[config.mk]
export PLATFORM = asap7
export DESIGN_NAME = pos_read_controller
export DESIGN_NICKNAME = d
export VERILOG_FILES = /design/src/rtl/pos_read_controller_pkg.sv /design/src/rtl/pos_read_addr_counter.sv /design/src/rtl/pos_read_controller.sv
export SDC_FILE = /design/constraint.sdc
export NUM_CORES = 1
export LEC_CHECK = 0
export ABC_AREA = 1
export BUFFER_PORTS_ARGS = -buffer_cell BUFx4_ASAP7_75t_R
export CAP_MARGIN = 10
export CORE_ASPECT_RATIO = 0.7
export CORE_UTILIZATION = 45
export CORNER = BC
export CTS_CLUSTER_DIAMETER = 25
export DETAILED_ROUTE_END_ITERATION = 8
export PLACE_DENSITY = 0.66
export SYNTH_ARGS = -nofsm -noshare
export SYNTH_HDL_FRONTEND = slang
export SYNTH_SLANG_ARGS = --single-unit
[constraint.sdc]
# times in ps, capacitances in fF
create_clock -name clk -period 500 [get_ports clk]
set_input_delay 50 -clock clk [delete_from_list [all_inputs] [get_ports clk]]
set_output_delay 50 -clock clk [all_outputs]
set_load 5 [all_outputs]
[src/rtl/pos_read_controller_pkg.sv]
// Shared types for the position read controller.
// State encoding and the count-word cache address.
package pos_read_controller_pkg;

    typedef enum logic [2:0] {
        IDLE,
        RD_NUM,
        WAIT_CNT,
        SWEEP,
        DRAIN,
        DONE
    } state_t;

    localparam int unsigned COUNT_ADDR = 0;

endpackage

[src/rtl/pos_read_addr_counter.sv]
// Nested ref/particle/phase address counter.
// Phase toggles fastest, then particle_id, then ref_id.
module pos_read_addr_counter
    import pos_read_controller_pkg::*;
#(
    parameter int W = 7
) (
    input  logic         clk,
    input  logic         rst,
    input  logic         clear_i,
    input  logic         init_i,
    input  logic         advance_i,
    input  logic [W-1:0] count_i,
    output logic [W-1:0] particle_id_o,
    output logic [W-1:0] ref_id_o,
    output logic         phase_o,
    output logic         last_pair_o
);

    logic [W-1:0] pid_q, pid_d;
    logic [W-1:0] ref_q, ref_d;
    logic         ph_q, ph_d;

    // Next address: clear to the count word, load (1,1,p0), or step.
    always_comb begin
        pid_d = pid_q;
        ref_d = ref_q;
        ph_d  = ph_q;
        if (clear_i) begin
            pid_d = W'(COUNT_ADDR);
            ref_d = '0;
            ph_d  = 1'b0;
        end else if (init_i) begin
            pid_d = W'(1);
            ref_d = W'(1);
            ph_d  = 1'b0;
        end else if (advance_i) begin
            if (!ph_q) begin
                ph_d = 1'b1;
            end else if (pid_q != count_i) begin
                pid_d = pid_q + W'(1);
                ph_d  = 1'b0;
            end else if (ref_q != count_i) begin
                ref_d = ref_q + W'(1);
                pid_d = W'(1);
                ph_d  = 1'b0;
            end
        end
    end

    // Address registers double as the registered outputs.
    always_ff @(posedge clk or negedge rst) begin
        if (!rst) begin
            pid_q <= '0;
            ref_q <= '0;
            ph_q  <= 1'b0;
        end else begin
            pid_q <= pid_d;
            ref_q <= ref_d;
            ph_q  <= ph_d;
        end
    end

    assign particle_id_o = pid_q;
    assign ref_id_o      = ref_q;
    assign phase_o       = ph_q;
    assign last_pair_o   = ph_q && (pid_q == count_i)
                                && (ref_q == count_i);

endmodule

[src/rtl/pos_read_controller.sv]
// Home-cell sweep sequencer feeding pos_data_preprocessor.
// Address regs hold the next pending read; they step only on issue.
module pos_read_controller
    import pos_read_controller_pkg::*;
#(
    parameter int PARTICLE_ID_WIDTH = 7,
    parameter int NUM_FILTER        = 7,
    parameter int COUNT_WAIT        = 2,
    parameter int DRAIN_CYCLES      = 4
) (
    input  logic                         clk,
    input  logic                         rst,
    input  logic                         start,
    input  logic [NUM_FILTER-1:0]        back_pressure,
    input  logic [PARTICLE_ID_WIDTH-1:0] ref_particle_count,
    output logic                         phase,
    output logic                         pause_reading,
    output logic                         reading_particle_num,
    output logic [PARTICLE_ID_WIDTH-1:0] particle_id,
    output logic [PARTICLE_ID_WIDTH-1:0] ref_id,
    output logic                         busy,
    output logic                         done
);

    localparam int W     = PARTICLE_ID_WIDTH;
    localparam int CMAX  = (COUNT_WAIT > DRAIN_CYCLES)
                         ? COUNT_WAIT : DRAIN_CYCLES;
    localparam int CNT_W = $clog2(CMAX + 1);

    state_t             state_q, state_d;
    logic [CNT_W-1:0]   cnt_q, cnt_d;
    logic [W-1:0]       count_q, count_d;
    logic               pause_q, pause_d;
    logic               rpn_q, rpn_d;
    logic               busy_q, busy_d;
    logic               done_q, done_d;
    logic               ctr_clear, ctr_init, ctr_adv;
    logic               last_pair;
    logic               stall;

    assign stall = |back_pressure;

    pos_read_addr_counter #(
        .W (W)
    ) u_addr (
        .clk           (clk),
        .rst           (rst),
        .clear_i       (ctr_clear),
        .init_i        (ctr_init),
        .advance_i     (ctr_adv),
        .count_i       (count_q),
        .particle_id_o (particle_id),
        .ref_id_o      (ref_id),
        .phase_o       (phase),
        .last_pair_o   (last_pair)
    );

    // Next state plus next registered outputs.
    always_comb begin
        state_d   = state_q;
        cnt_d     = cnt_q;
        count_d   = count_q;
        pause_d   = 1'b1;
        rpn_d     = 1'b0;
        busy_d    = busy_q;
        done_d    = 1'b0;
        ctr_clear = 1'b0;
        ctr_init  = 1'b0;
        ctr_adv   = 1'b0;
        unique case (state_q)
            IDLE: begin
                busy_d    = 1'b0;
                ctr_clear = 1'b1;
                if (start) begin
                    state_d = RD_NUM;
                    pause_d = 1'b0;
                    rpn_d   = 1'b1;
                    busy_d  = 1'b1;
                end
            end
            RD_NUM: begin
                state_d = WAIT_CNT;
                cnt_d   = '0;
            end
            WAIT_CNT: begin
                if (cnt_q == CNT_W'(COUNT_WAIT - 1)) begin
                    cnt_d = '0;
                    if (ref_particle_count == '0) begin
                        state_d = DRAIN;
                    end else begin
                        state_d  = SWEEP;
                        count_d  = ref_particle_count;
                        ctr_init = 1'b1;
                        pause_d  = stall;
                    end
                end else begin
                    cnt_d = cnt_q + CNT_W'(1);
                end
            end
            SWEEP: begin
                if (pause_q) begin
                    pause_d = stall;
                end else if (last_pair) begin
                    state_d = DRAIN;
                    cnt_d   = '0;
                end else begin
                    ctr_adv = 1'b1;
                    pause_d = stall;
                end
            end
            DRAIN: begin
                if (cnt_q == CNT_W'(DRAIN_CYCLES - 1)) begin
                    state_d = DONE;
                    done_d  = 1'b1;
                end else begin
                    cnt_d = cnt_q + CNT_W'(1);
                end
            end
            DONE: begin
                state_d   = IDLE;
                busy_d    = 1'b0;
                ctr_clear = 1'b1;
            end
            default: begin
                state_d   = IDLE;
                busy_d    = 1'b0;
                ctr_clear = 1'b1;
            end
        endcase
    end

    // State and control output registers.
    always_ff @(posedge clk or negedge rst) begin
        if (!rst) begin
            state_q <= IDLE;
            cnt_q   <= '0;
            count_q <= '0;
            pause_q <= 1'b1;
            rpn_q   <= 1'b0;
            busy_q  <= 1'b0;
            done_q  <= 1'b0;
        end else begin
            state_q <= state_d;
            cnt_q   <= cnt_d;
            count_q <= count_d;
            pause_q <= pause_d;
            rpn_q   <= rpn_d;
            busy_q  <= busy_d;
            done_q  <= done_d;
        end
    end

    assign pause_reading        = pause_q;
    assign reading_particle_num = rpn_q;
    assign busy                 = busy_q;
    assign done                 = done_q;

endmodule

---- Word level (Yosys, flattened, before mapping) ----
Cells that the tools add are included.
cells by class
  add/subtract/negate cells ............... 3
  multipliers ............................. 0
  divide/modulo/power cells ............... 0
  $lt $le $gt $ge ......................... 0
  eq/ne operators ......................... 21
  shift operators ......................... 0
  mux-type cells .......................... 47
  bitwise logic cells ..................... 1
  reductions and logical operators ........ 12
operator list
  kind                 count
  $mux 7               12
  $mux 3               10
  $mux 1               21
  $pmux 3 s5           1
  $add 7x1->7 const B  2
  $eq 7x7->1           2
  $ne 7x7->1           2
  $ne 2x2->1 const B   6
  $pmux 3 s4           1
  $eq 3x2->1 const B   3
  $ne 3x1->1 const B   3
  $reduce_and 4->1     2
  $logic_not 7->1      1
  $reduce_or 7->1      1
  $eq 3x1->1 const B   2
  $reduce_and 3->1     2
  $reduce_and 5->1     1
  $ne 4x1->1 const B   1
  $reduce_bool 4->1    1
  $reduce_or 4->1      1
  $add 3x1->3 const B  1
  $eq 3x3->1 const B   1
  $logic_not 3->1      1
  $ne 3x3->1 const B   1
  4 further kinds      5
word-level totals
  flip-flop bits (word level) ............. 32
  bits in latches ......................... 0
  bits in writable memories ............... 0
  bits in read-only memories .............. 0
  input bits .............................. 17
  output and inout port bits .............. 19
  logic and storage cells ................. 94
  memories ................................ 0

---- Depth between registers and ports, before layout ----
Gate-level depths: netlist of the first run.
  word-level depth ........................ 9
  gate-level depth with buffers ........... 11
  depth with buffers taken out ............ 11

---- Cells and area by module ----
From an unflattened synthesis of the first run, not the netlist that was laid out.
unflattened totals
  cells, all modules ...................... 303
  area, all modules ....................... 39.789 um^2
modules (own cells, without submodules)
  module                 times used  cells an instance  area an instance (um^2)  seq. area each (um^2)
  pos_read_addr_counter  1           170                22.512                   5.686
  pos_read_controller    1           133                17.277                   6.444

---- Worst setup path after synthesis of the first run ----
OpenSTA, ideal clock, no wires.
  path kind ............................... flip-flop to flip-flop
  start point ............................. register state_q[1]
  end point ............................... register u_addr.pid_q[4], in the netlist u_addr.particle_id_o[4]
  setup time .............................. 15.5 ps
  data arrival time ....................... 216.5 ps
  required time ........................... 484.5 ps
  setup slack ............................. 268.0 ps
  cell stages (with the launch flop) ...... 11
  buffers on the path ..................... 1
  period minus slack after synthesis ...... 232.0 ps
  cell sequence ........................... DFFASRHQNx1 > AND2x4 > NAND2x2 > INVx2 > OR3x2 > NAND2x2 > INVx5 > NAND2x2 > BUFx12f > NAND2x2 > OAI21x1
on the way
  cells in the longest elaborated chain, start to end .. 4
  elaborated cells on any way between the ends .. 13
  those cells by class .................... eq/ne (7); mux (4); reduce/logical (2)
ends and longest elaborated chain
  item                                                         RTL line                     source
  start, declared                                              pos_read_controller.sv:30    state_t state_q, state_d;
  start signal, assigned                                       pos_read_controller.sv:143   state_q <= state_d;
  $eq 3x3->1, or another cell as far along                     pos_read_controller.sv:70    unique case (state_q)
  $reduce_or 4->1 (no line) / $mux 1 (equally long branches)   -
  $ne 4x1->1 (no line), or another cell as far along           -
  $reduce_and 3->1 (no line) / $mux 7 (equally long branches)  -
  end signal, assigned                                         pos_read_addr_counter.sv:58  pid_q <= pid_d;
  end, declared                                                pos_read_addr_counter.sv:20  logic [W-1:0] pid_q, pid_d;
Several ways; a longest one is shown, not always the timed one.
A chain may end at the register's enable or synchronous reset.

---- Worst setup path after layout of the first run ----
  start point ............................. register state_q[1]
  end point ............................... register u_addr.pid_q[3], in the netlist u_addr.particle_id_o[3]
The elaborated chain is that of the path after synthesis.

==> results of run 1 <==
-- cell type report --
cell class,count,area share (%)
Clock buffer,7,1.70
Clock inverter,1,0.174
Inverter,38,4.24
Multi-Input combinational cell,184,49.3
Sequential cell,32,28.9
Tap cell,54,3.76
Tie cell,32,3.34
Timing Repair Buffer,35,8.52
-- registers in the layout (all words and copies together), names as in the netlist, 3 cells and up --
name	count
cnt_q	3
count_q	7
state_q	3
u_addr.particle_id_o	7
u_addr.ref_id_o	7
-- final timing paths --
kind	endpoint	slack [ps]	cells after the start
min in group clk	count_q[5]	27	2
hold / removal	u_addr.ref_id_o[5]	19	1
setup / recovery	u_addr.particle_id_o[3]	237	9
setup reg to reg	u_addr.particle_id_o[3]	237	9
hold reg to reg	u_addr.ref_id_o[2]	45	1
max in group asynchronous	pause_reading	448	1
-- routing by layer --
metal  share of wire (%)  routed length [um]  vias up
M1                     -                   -      912
M2                    49                 309     1277
M4                   6.9                  44       20
M5                   3.1                  20        0
M3                    41                 262       97
M7                     0                   0        -
M6                     0                   0        0
-- layout by cell type, fill, tap and decap left out --
master,n
NAND2x1,37
BUFx4,35
INVx1,33
DFFASRHQNx1,32
TIEHIx1,32
NOR2x1,30
OAI21x1,16
XNOR2x2,15
AO21x1,12
XOR2x2,11
AND3x1,10
NAND2x2,9
AOI21x1,9
NOR3x1,7
AND2x2,5
NAND3x1,5
OA21x2,5
BUFx2,5
INVx2,4
OR4x1,2
AND4x1,2
OR3x1,2
XOR2x1,2
BUFx8,2
AND2x4,1
AND3x4,1
OR3x2,1
INVx5,1
NOR2x2,1
OR2x2,1
INVx3,1
-- logic make-up after synthesis --
group,after synthesis,share of synthesized area [%]
simple gates,114,33.2
compound gates,42,12.7
buf+inv,42,6.59
flops,32,34.5
xor+xnor,28,12.9
other cells,1,0.124
-- report_power, final --
part | total [mW] | leakage, nW | internal, mW | switching (mW)
combinational | 0.362 | 18.9 | 0.161 | 0.202
clock | 0.0672 | 0.571 | 0.0324 | 0.0347
sequential | 0.159 | 3.43 | 0.113 | 0.0459
-- stage by stage --
| step | power (mW) | std cells | util (%) | setup WS (ps) | instance area (um^2) |
|---|---|---|---|---|---|
| 6_report | 0.589 | 383 | 54.6 | 237 | 41.9 |
| 5_1_grt | 0.610 | 383 | 54.6 | 229 | 41.9 |
| 4_1_cts | 0.592 | 383 | 54.6 | 240 | 41.9 |
| 3_5_place_dp | 0.525 | 375 | 53.6 | 244 | 41.1 |
| 3_3_place_gp | 0.522 | 375 | 53.6 | 249 | 41.1 |
| 2_1_floorplan | 0.491 | 290 | - | 268 | 36.5 |
-- Yosys cell counts, types with 2 or more instances --
master | count | area, um^2
NOR3x1 | 7 | 1.12
NAND3x1 | 5 | 0.802
OR4x1 | 2 | 0.204
OR3x1 | 2 | 0.175
AND3x1 | 10 | 0.875
NOR2x1 | 30 | 2.62
DFFASRHQNx1 | 32 | 12.1
AND2x2 | 5 | 0.437
XOR2x1 | 2 | 0.350
INVx1 | 33 | 1.44
NAND2x2 | 9 | 1.31
AOI21x1 | 9 | 1.05
XOR2x2 | 11 | 1.76
XNOR2x2 | 15 | 2.41
INVx2 | 4 | 0.233
AND4x1 | 2 | 0.204
NAND2x1 | 37 | 3.24
AO21x1 | 12 | 1.05
OAI21x1 | 16 | 1.87
OA21x2 | 5 | 0.510
-- critical path: stages (launching register included) --
cell         delay (ps)
DFFASRHQNx1          59
AND2x4               25
NAND2x2              11
INVx2                 9
OR3x2                30
NAND2x2              33
INVx5                13
NAND2x2              38
NAND2x1              15
OAI21x1               8
==> metrics, run 1 <==
core area=76.8 um^2; leakage=22.9 nW; Max clock buf depth=2; Cell variety after synth=31; highest clock rate=around 3.8 GHz; flops & latches, synth=32; Die Wd=12.6 um; row count=27; largest net degree at the start of global routing=33; worst path required time=~530 ps; Post-Synthesis Cells=259; number of H-tree levels=2; Detail Route Antenna Nets=0; CP Launch Type=flip-flop; gpl congestion=0.538; Antenna diodes=0; area delta synth->final=19.2%; Overall Global Routing Usage=7.00%; M3 GRT Util=11.4%; port bufs=35; Cell Area, Synth=roughly 35 um^2; Ports=36; die area=118 um^2; critical path class=reg -> reg; warnings from Yosys=1; worst skew pair latency=39 ps; maximum VDD drop=4.05 mV; RSZ-0062 raised after global routing=no; Root Driver=BUFx2; Crit path arrival time=289 ps; DRC violations left=0; Top Usage Layer GRT=M2; number of global-route vias before repair=roughly 2200; Setup Viol. Count Final=0; nets@finish=about 350; Worst Tran Pin Value=92.4 ps; first-pass GRT wire length=~1100 um; Filler cells=410; status=completed; Worst Path Max Fanout=14; Relative slew margins=a little under three quarters; drt wl/cell=around 1.7 um; Tmin final=263 ps; final hold vios=0; clock-pin slew on the worst setup and hold paths=23 ps; via count=2306; worst hold slack=roughly 19 ps; Synth Area per Inst=roughly 0.14 um^2; Worst R2R Start=state_q[1]; PD cells=14000 nW/um^2; M4 global-route usage=2.02%; sequential share of the synthesized area=34.5%; cts hold-fix bufs=0; Initial Util=45.8%; Synth Flop Type=DFFASRHQNx1; fraction of layout cells with a size suffix above 1=between 20% and 30%; area of the multi-input gates=between 20 and 25 um^2; global route total overflow=0; Num CTS Buffers=5; Slew Viols, Final=0; global-route M2 utilization=18.9%; setup TNS=0 ps; Register Area=12.1 um^2; class of the worst hold path=in -> async; CP Capture Type=flip-flop; MaxCap Viol Count=0; Post CTS Setup Buffer Count=0; clock sink count=32; Vias/cell=6.02; Routed WL=~640 um; Final period util=52.7%; drt first pass iters=2; async set or reset register ratio after synthesis=100%; DP HPWL=520 um; die height=9.40 um; worst setup path startpoint=state_q[1]; post_cts resized=0; CTS tree=done; Layout Skew=4.20 ps; initial drt markers=58
(Power assumes the default switching activity.)
==> inputs of run 2 (changes only) <==
PLACE_DENSITY = 0.69   (was 0.66)
clock period = 220 ps   (was 500 ps; I/O delays follow)
==> run 2 against run 1 <==
Net effect: die area stayed put; maximum frequency is 24% higher; non-clock buffer count is 38 higher; sequential power is 110% higher; register-to-register slack worse by 230 ps; combinational power grew to 2.8 times the previous value; critical endpoint is now u_addr.ref_id_o[0]; clock power is 100% higher; clock skew is 0.38 ps lower; largest cell class unchanged; total power grew to 2.5 times the previous value.
==> metrics, run 2 (synthesis results as in run 1) <==
Register Area=12.1 um^2; design area=45.4 um^2; Filler cells=397; R2R cell count=9; status=completed; nets@finish=383; area of the multi-input gates=between 20 and 25 um^2; Die Wd=12.6 um; Worst R2R Start=count_q[0]; drt first pass iters=3; Worst Tran Pin Value=67.4 ps; slowest cell delay on critical path=53 ps; Relative slew margins=78.9%; initial drt markers=40; Initial Util=45.8%; number of H-tree levels=2; Worst Path Max Fanout=9; Final period util=96.8%; number of global-route vias before repair=2355; fraction of layout cells with a size suffix above 1=a little under two fifths; critical path class=reg -> reg; Root Driver=BUFx2; die area=118 um^2; Top delay family on crit path=simple AND/OR/NAND/NOR gates; largest net degree at the start of global routing=33; RR Endpoint=u_addr.ref_id_o[0]; Bufs and invs on worst path=2; Vias/cell=5.93; Max clock buf depth=2; CP max stage cell=DFFASRHQNx1; maximum VDD drop=9.19 mV; final hold vios=0; CP Launch Type=flip-flop; core area=76.8 um^2; Antenna diodes=0; Setup Viol. Count Final=0; gpl congestion=0.525; worst hold slack=1.11 ps; M3 Wirelength=301 um; Cell Area, Placed=43.2 um^2; Overall Global Routing Usage=7.33%; CP Capture Type=flip-flop; crit-path cells=BUFx3 -> XOR2x1 -> NOR2x1 -> NAND2x2 -> NOR2x2 -> BUFx6f -> NAND2x1 -> XOR2x2 -> AOI21x1; clock sink count=32; first-pass GRT wire length=between 1000 and 1500 um; drt wl/cell=1.61 um; Total Power=1.49 mW; most frequent cells in the layout=NAND2x1 (35), BUFx4 (35), INVx1 (33), DFFASRHQNx1 (32), TIEHIx1 (32); MaxCap Viol Count=0; leakage=between 20 and 30 nW; wire length on M4=55 um; port bufs=35; CTS tree=done; class of the worst hold path=in -> async; global route total overflow=0; DP HPWL=around 550 um; highest clock rate=4.69 GHz; row count=27; PD cells=between 30000 and 40000 nW/um^2; Slew Viols, Final=0; Num CTS Buffers=5; area delta synth->final=29.2%; via count=2495; clock-pin slew on the worst setup and hold paths=roughly 23 ps; DRC violations left=0; Detail Route Antenna Nets=0; worst path required time=~240 ps; RSZ-0062 raised after global routing=no; Tmin final=between 200 and 250 ps; Routed WL=676 um; die height=9.40 um; Crit path arrival time=237 ps; Layout Skew=3.83 ps; Ports=36; M2 wire length=~290 um; slack of the worst reg-to-reg path=7 ps; worst skew pair latency=38 ps
==> run 2: cell types whose count changed in the layout (fill, tap and decap cells not counted) <==
cell | previous run | this run
BUFx2 | 5 | 13
BUFx8 | 2 | 1
NAND2x1 | 37 | 35
BUFx3 | 0 | 27
NAND2x2 | 9 | 11
BUFx6f | 0 | 4
INVx3 | 1 | 0
BUFx4f | 0 | 1
==> run 2: how the worst max path moves through the flow <==
stage | from | end | slack (ps) | cells after the start
5_1_grt | count_q[4] | u_addr.ref_id_o[0] | 0.5 | 8
6_report | count_q[0] | u_addr.ref_id_o[0] | 7 | 9
2_1_floorplan | state_q[1] | u_addr.particle_id_o[4] | -10 | 10
3_5_place_dp | state_q[2] | u_addr.particle_id_o[6] | 6 | 10
3_3_place_gp | count_q[0] | u_addr.particle_id_o[6] | 6 | 11
4_1_cts | state_q[2] | u_addr.particle_id_o[6] | 3 | 10
==> run 2: final cells by class <==
cell class | instances | area share (%)
clock buffers | 8 | 1.51
inverters | 38 | 3.92
multi-input cells | 184 | 45.8
flip-flops and latches | 32 | 26.7
well taps | 54 | 3.47
tie cells | 32 | 3.08
repair buffers | 73 | 15.6
==> run 2: per-stage QoR <==
stage	std cells	setup TNS (ps)	util, %	setup WS (ps)
3_3_place_gp	397	0	56.3	6.34
4_1_cts	407	0	57.4	2.62
5_1_grt	421	0	59.2	0.496
3_5_place_dp	397	0	56.3	5.63
6_report	421	0	59.2	6.97
2_1_floorplan	290	-38.2	-	-9.81
==> run 2: repair_timing <==
item                                    CTS  global route
setup buffers                             0            10
resized for setup                         0             5
hold buffers                              2             4
hold endpoints to repair                 32             4
endpoints found under the setup margin    0             7
==> run 2: power by group <==
group / total [mW] / internal (mW) / leakage, nW / switching (mW)
combinational: 1.02 / 0.496 / 22.7 / 0.525
sequential: 0.334 / 0.257 / 3.43 / 0.0771
clock: 0.137 / 0.0624 / 0.457 / 0.0750
==> run 2: routing by layer <==
layer / track usage (%) / part of all wire, %
M5: 2.46 / 3.7
M2: 18.8 / 43
M7: 0 / 0
M6: 0 / 0
M3: 12.5 / 45
M4: 2.22 / 8.1
==> run 2: worst reg2reg max path, stage by stage, from the launching register on <==
cell and delay [ps]:
DFFASRHQNx1 53, BUFx3 20, XOR2x1 16, NOR2x1 14, NAND2x2 15, NOR2x2 11
BUFx6f 19, NAND2x1 20, XOR2x2 25, AOI21x1 8
==> inputs of run 3 (changes only) <==
PLACE_DENSITY = 0.7   (was 0.69)
==> run 3 against run 2 <==
Net effect: non-clock buffer count decreased by 4; sequential cell count is the same; clock-buffer cell count did not move; critical path type unchanged; largest cell class unchanged; highest routed layer unchanged.
==> metrics, run 3 (synthesis results as in run 1) <==
most frequent CP cell=NAND2x1; class of the worst hold path=in -> async; Tmin final=214 ps; critical path class=reg -> reg; clock sink count=32; highest clock rate=between 4 and 5 GHz; largest net degree at the start of global routing=33; R2R cell count=8; PD cells=32000 nW/um^2; gpl congestion=0.532; Layout Skew=3.14 ps; via count=around 2500; fraction of layout cells with a size suffix above 1=36.6%; slowest cell delay on critical path=~56 ps; Root Driver=BUFx2; Overall Global Routing Usage=7.29%; Worst Path Max Fanout=4; Final period util=97.1%; Die Wd=between 10 and 15 um; most frequent cells in the layout=NAND2x1 (37), BUFx4 (35), INVx1 (32), DFFASRHQNx1 (32), TIEHIx1 (32); worst skew pair latency=between 30 and 40 ps; CP max stage cell=DFFASRHQNx1; CTS tree=done; M4 global-route usage=between 1.5 and 2%; CP Launch Type=flip-flop; row count=27; worst hold slack=around 2.4 ps; port bufs=35; initial drt markers=34; nets@finish=between 300 and 400; global route total overflow=0; CP Capture Type=flip-flop; worst setup path startpoint=count_q[4]; M3 GRT Util=12.6%; die area=118 um^2; Setup Viol. Count Final=0; crit-path cells=XNOR2x2 -> AND3x1 -> NAND2x1 -> BUFx3 -> AND2x2 -> NAND2x1 -> XOR2x2 -> AOI21x1; Crit path arrival time=238 ps; Antenna diodes=0; DRC violations left=0; DP HPWL=around 550 um; core area=approximately 77 um^2; worst path required time=244 ps; final worst setup slack=6.39 ps; Ports=36; Top Usage Layer GRT=M2; leakage=26.1 nW; Relative slew margins=77.5%; Num CTS Buffers=5; first-pass GRT wire length=1100 um; die height=~9.4 um; Worst Tran Pin Value=71.9 ps; Detail Route Antenna Nets=0; Routed WL=672 um; Initial Util=45.8%; RSZ-0062 raised after global routing=no; MaxCap Viol Count=0; Worst R2R Start=count_q[4]; clock-pin slew on the worst setup and hold paths=22 ps; Filler cells=440; number of global-route vias before repair=2274; Vias/cell=about 6.0; status=completed; DP Worst Slack=between 5 and 6 ps; Slew Viols, Final=0; drt first pass iters=4; maximum VDD drop=8.81 mV; leading cell type in the layout, fill and taps excluded=NAND2x1; global-route M2 utilization=19.1%; Max clock buf depth=2; drt wl/cell=1.61 um; area delta synth->final=27.6%; final hold vios=0; number of H-tree levels=2
run 3: layout make-up:
cell class / count / area (um^2) / area share, %
multi-input cells: 184 / 20.7 / 46.1
flip-flops and latches: 32 / 12.1 / 27.0
repair buffers: 69 / 6.60 / 14.7
inverters: 38 / 1.79 / 4.00
well taps: 54 / 1.57 / 3.51
tie cells: 32 / 1.40 / 3.12
clock buffers: 8 / 0.685 / 1.53
run 3: metrics by stage:
stage | TNS, ps | cell area (um^2) | util, % | total power, mW | std cells
after floorplan | -38.2 | 36.5 | - | 1.11 | 290
after global placement | 0 | 43.3 | 56.4 | 1.28 | 398
after detailed placement | 0 | 43.3 | 56.4 | 1.29 | 398
after CTS | 0 | 44.1 | 57.4 | 1.42 | 407
after global routing | 0 | 44.9 | 58.4 | 1.49 | 417
final | 0 | 44.9 | 58.4 | 1.44 | 417
run 3: timing repair:
| item | in CTS | in global routing |
|---|---|---|
| resized for setup | 0 | 1 |
| setup endpoints to repair | 0 | 9 |
| setup buffers | 0 | 3 |
| hold buffers | 1 | 7 |
| hold endpoints to repair | 31 | 7 |
run 3: final timing paths:
check	endpoint	slack, ps
min in group clk	reading_particle_num	5
hold reg to reg	cnt_q[1]	47
setup reg to reg	u_addr.ref_id_o[0]	6
setup / recovery	u_addr.ref_id_o[0]	6
hold / removal	u_addr.ref_id_o[6]	2
max in group asynchronous	pause_reading	177
run 3: power breakdown:
| part | total, mW | switching, mW | internal [mW] |
|---|---|---|---|
| combinational | 0.969 | 0.515 | 0.454 |
| sequential | 0.331 | 0.0732 | 0.257 |
| clock | 0.136 | 0.0737 | 0.0624 |
| total | 1.44 | 0.662 | 0.774 |
run 3: critical path: cells and delay by family (launching register included):
family | cells | cell delay (ps)
xor gates and xnor gates | 2 | 52
buffers and inverters | 1 | 17
and+or+nand+nor | 4 | 65
AOI/OAI and AO/OA | 1 | 8
DFF | 1 | 56
run 3: metal layers:
layer | vias to the layer above | wire length (um)
M3 | 126 | 295
M4 | 24 | 47
M5 | 0 | 21
M1 | 981 | -
M2 | 1366 | 308
M7 | - | 0
M6 | 0 | 0
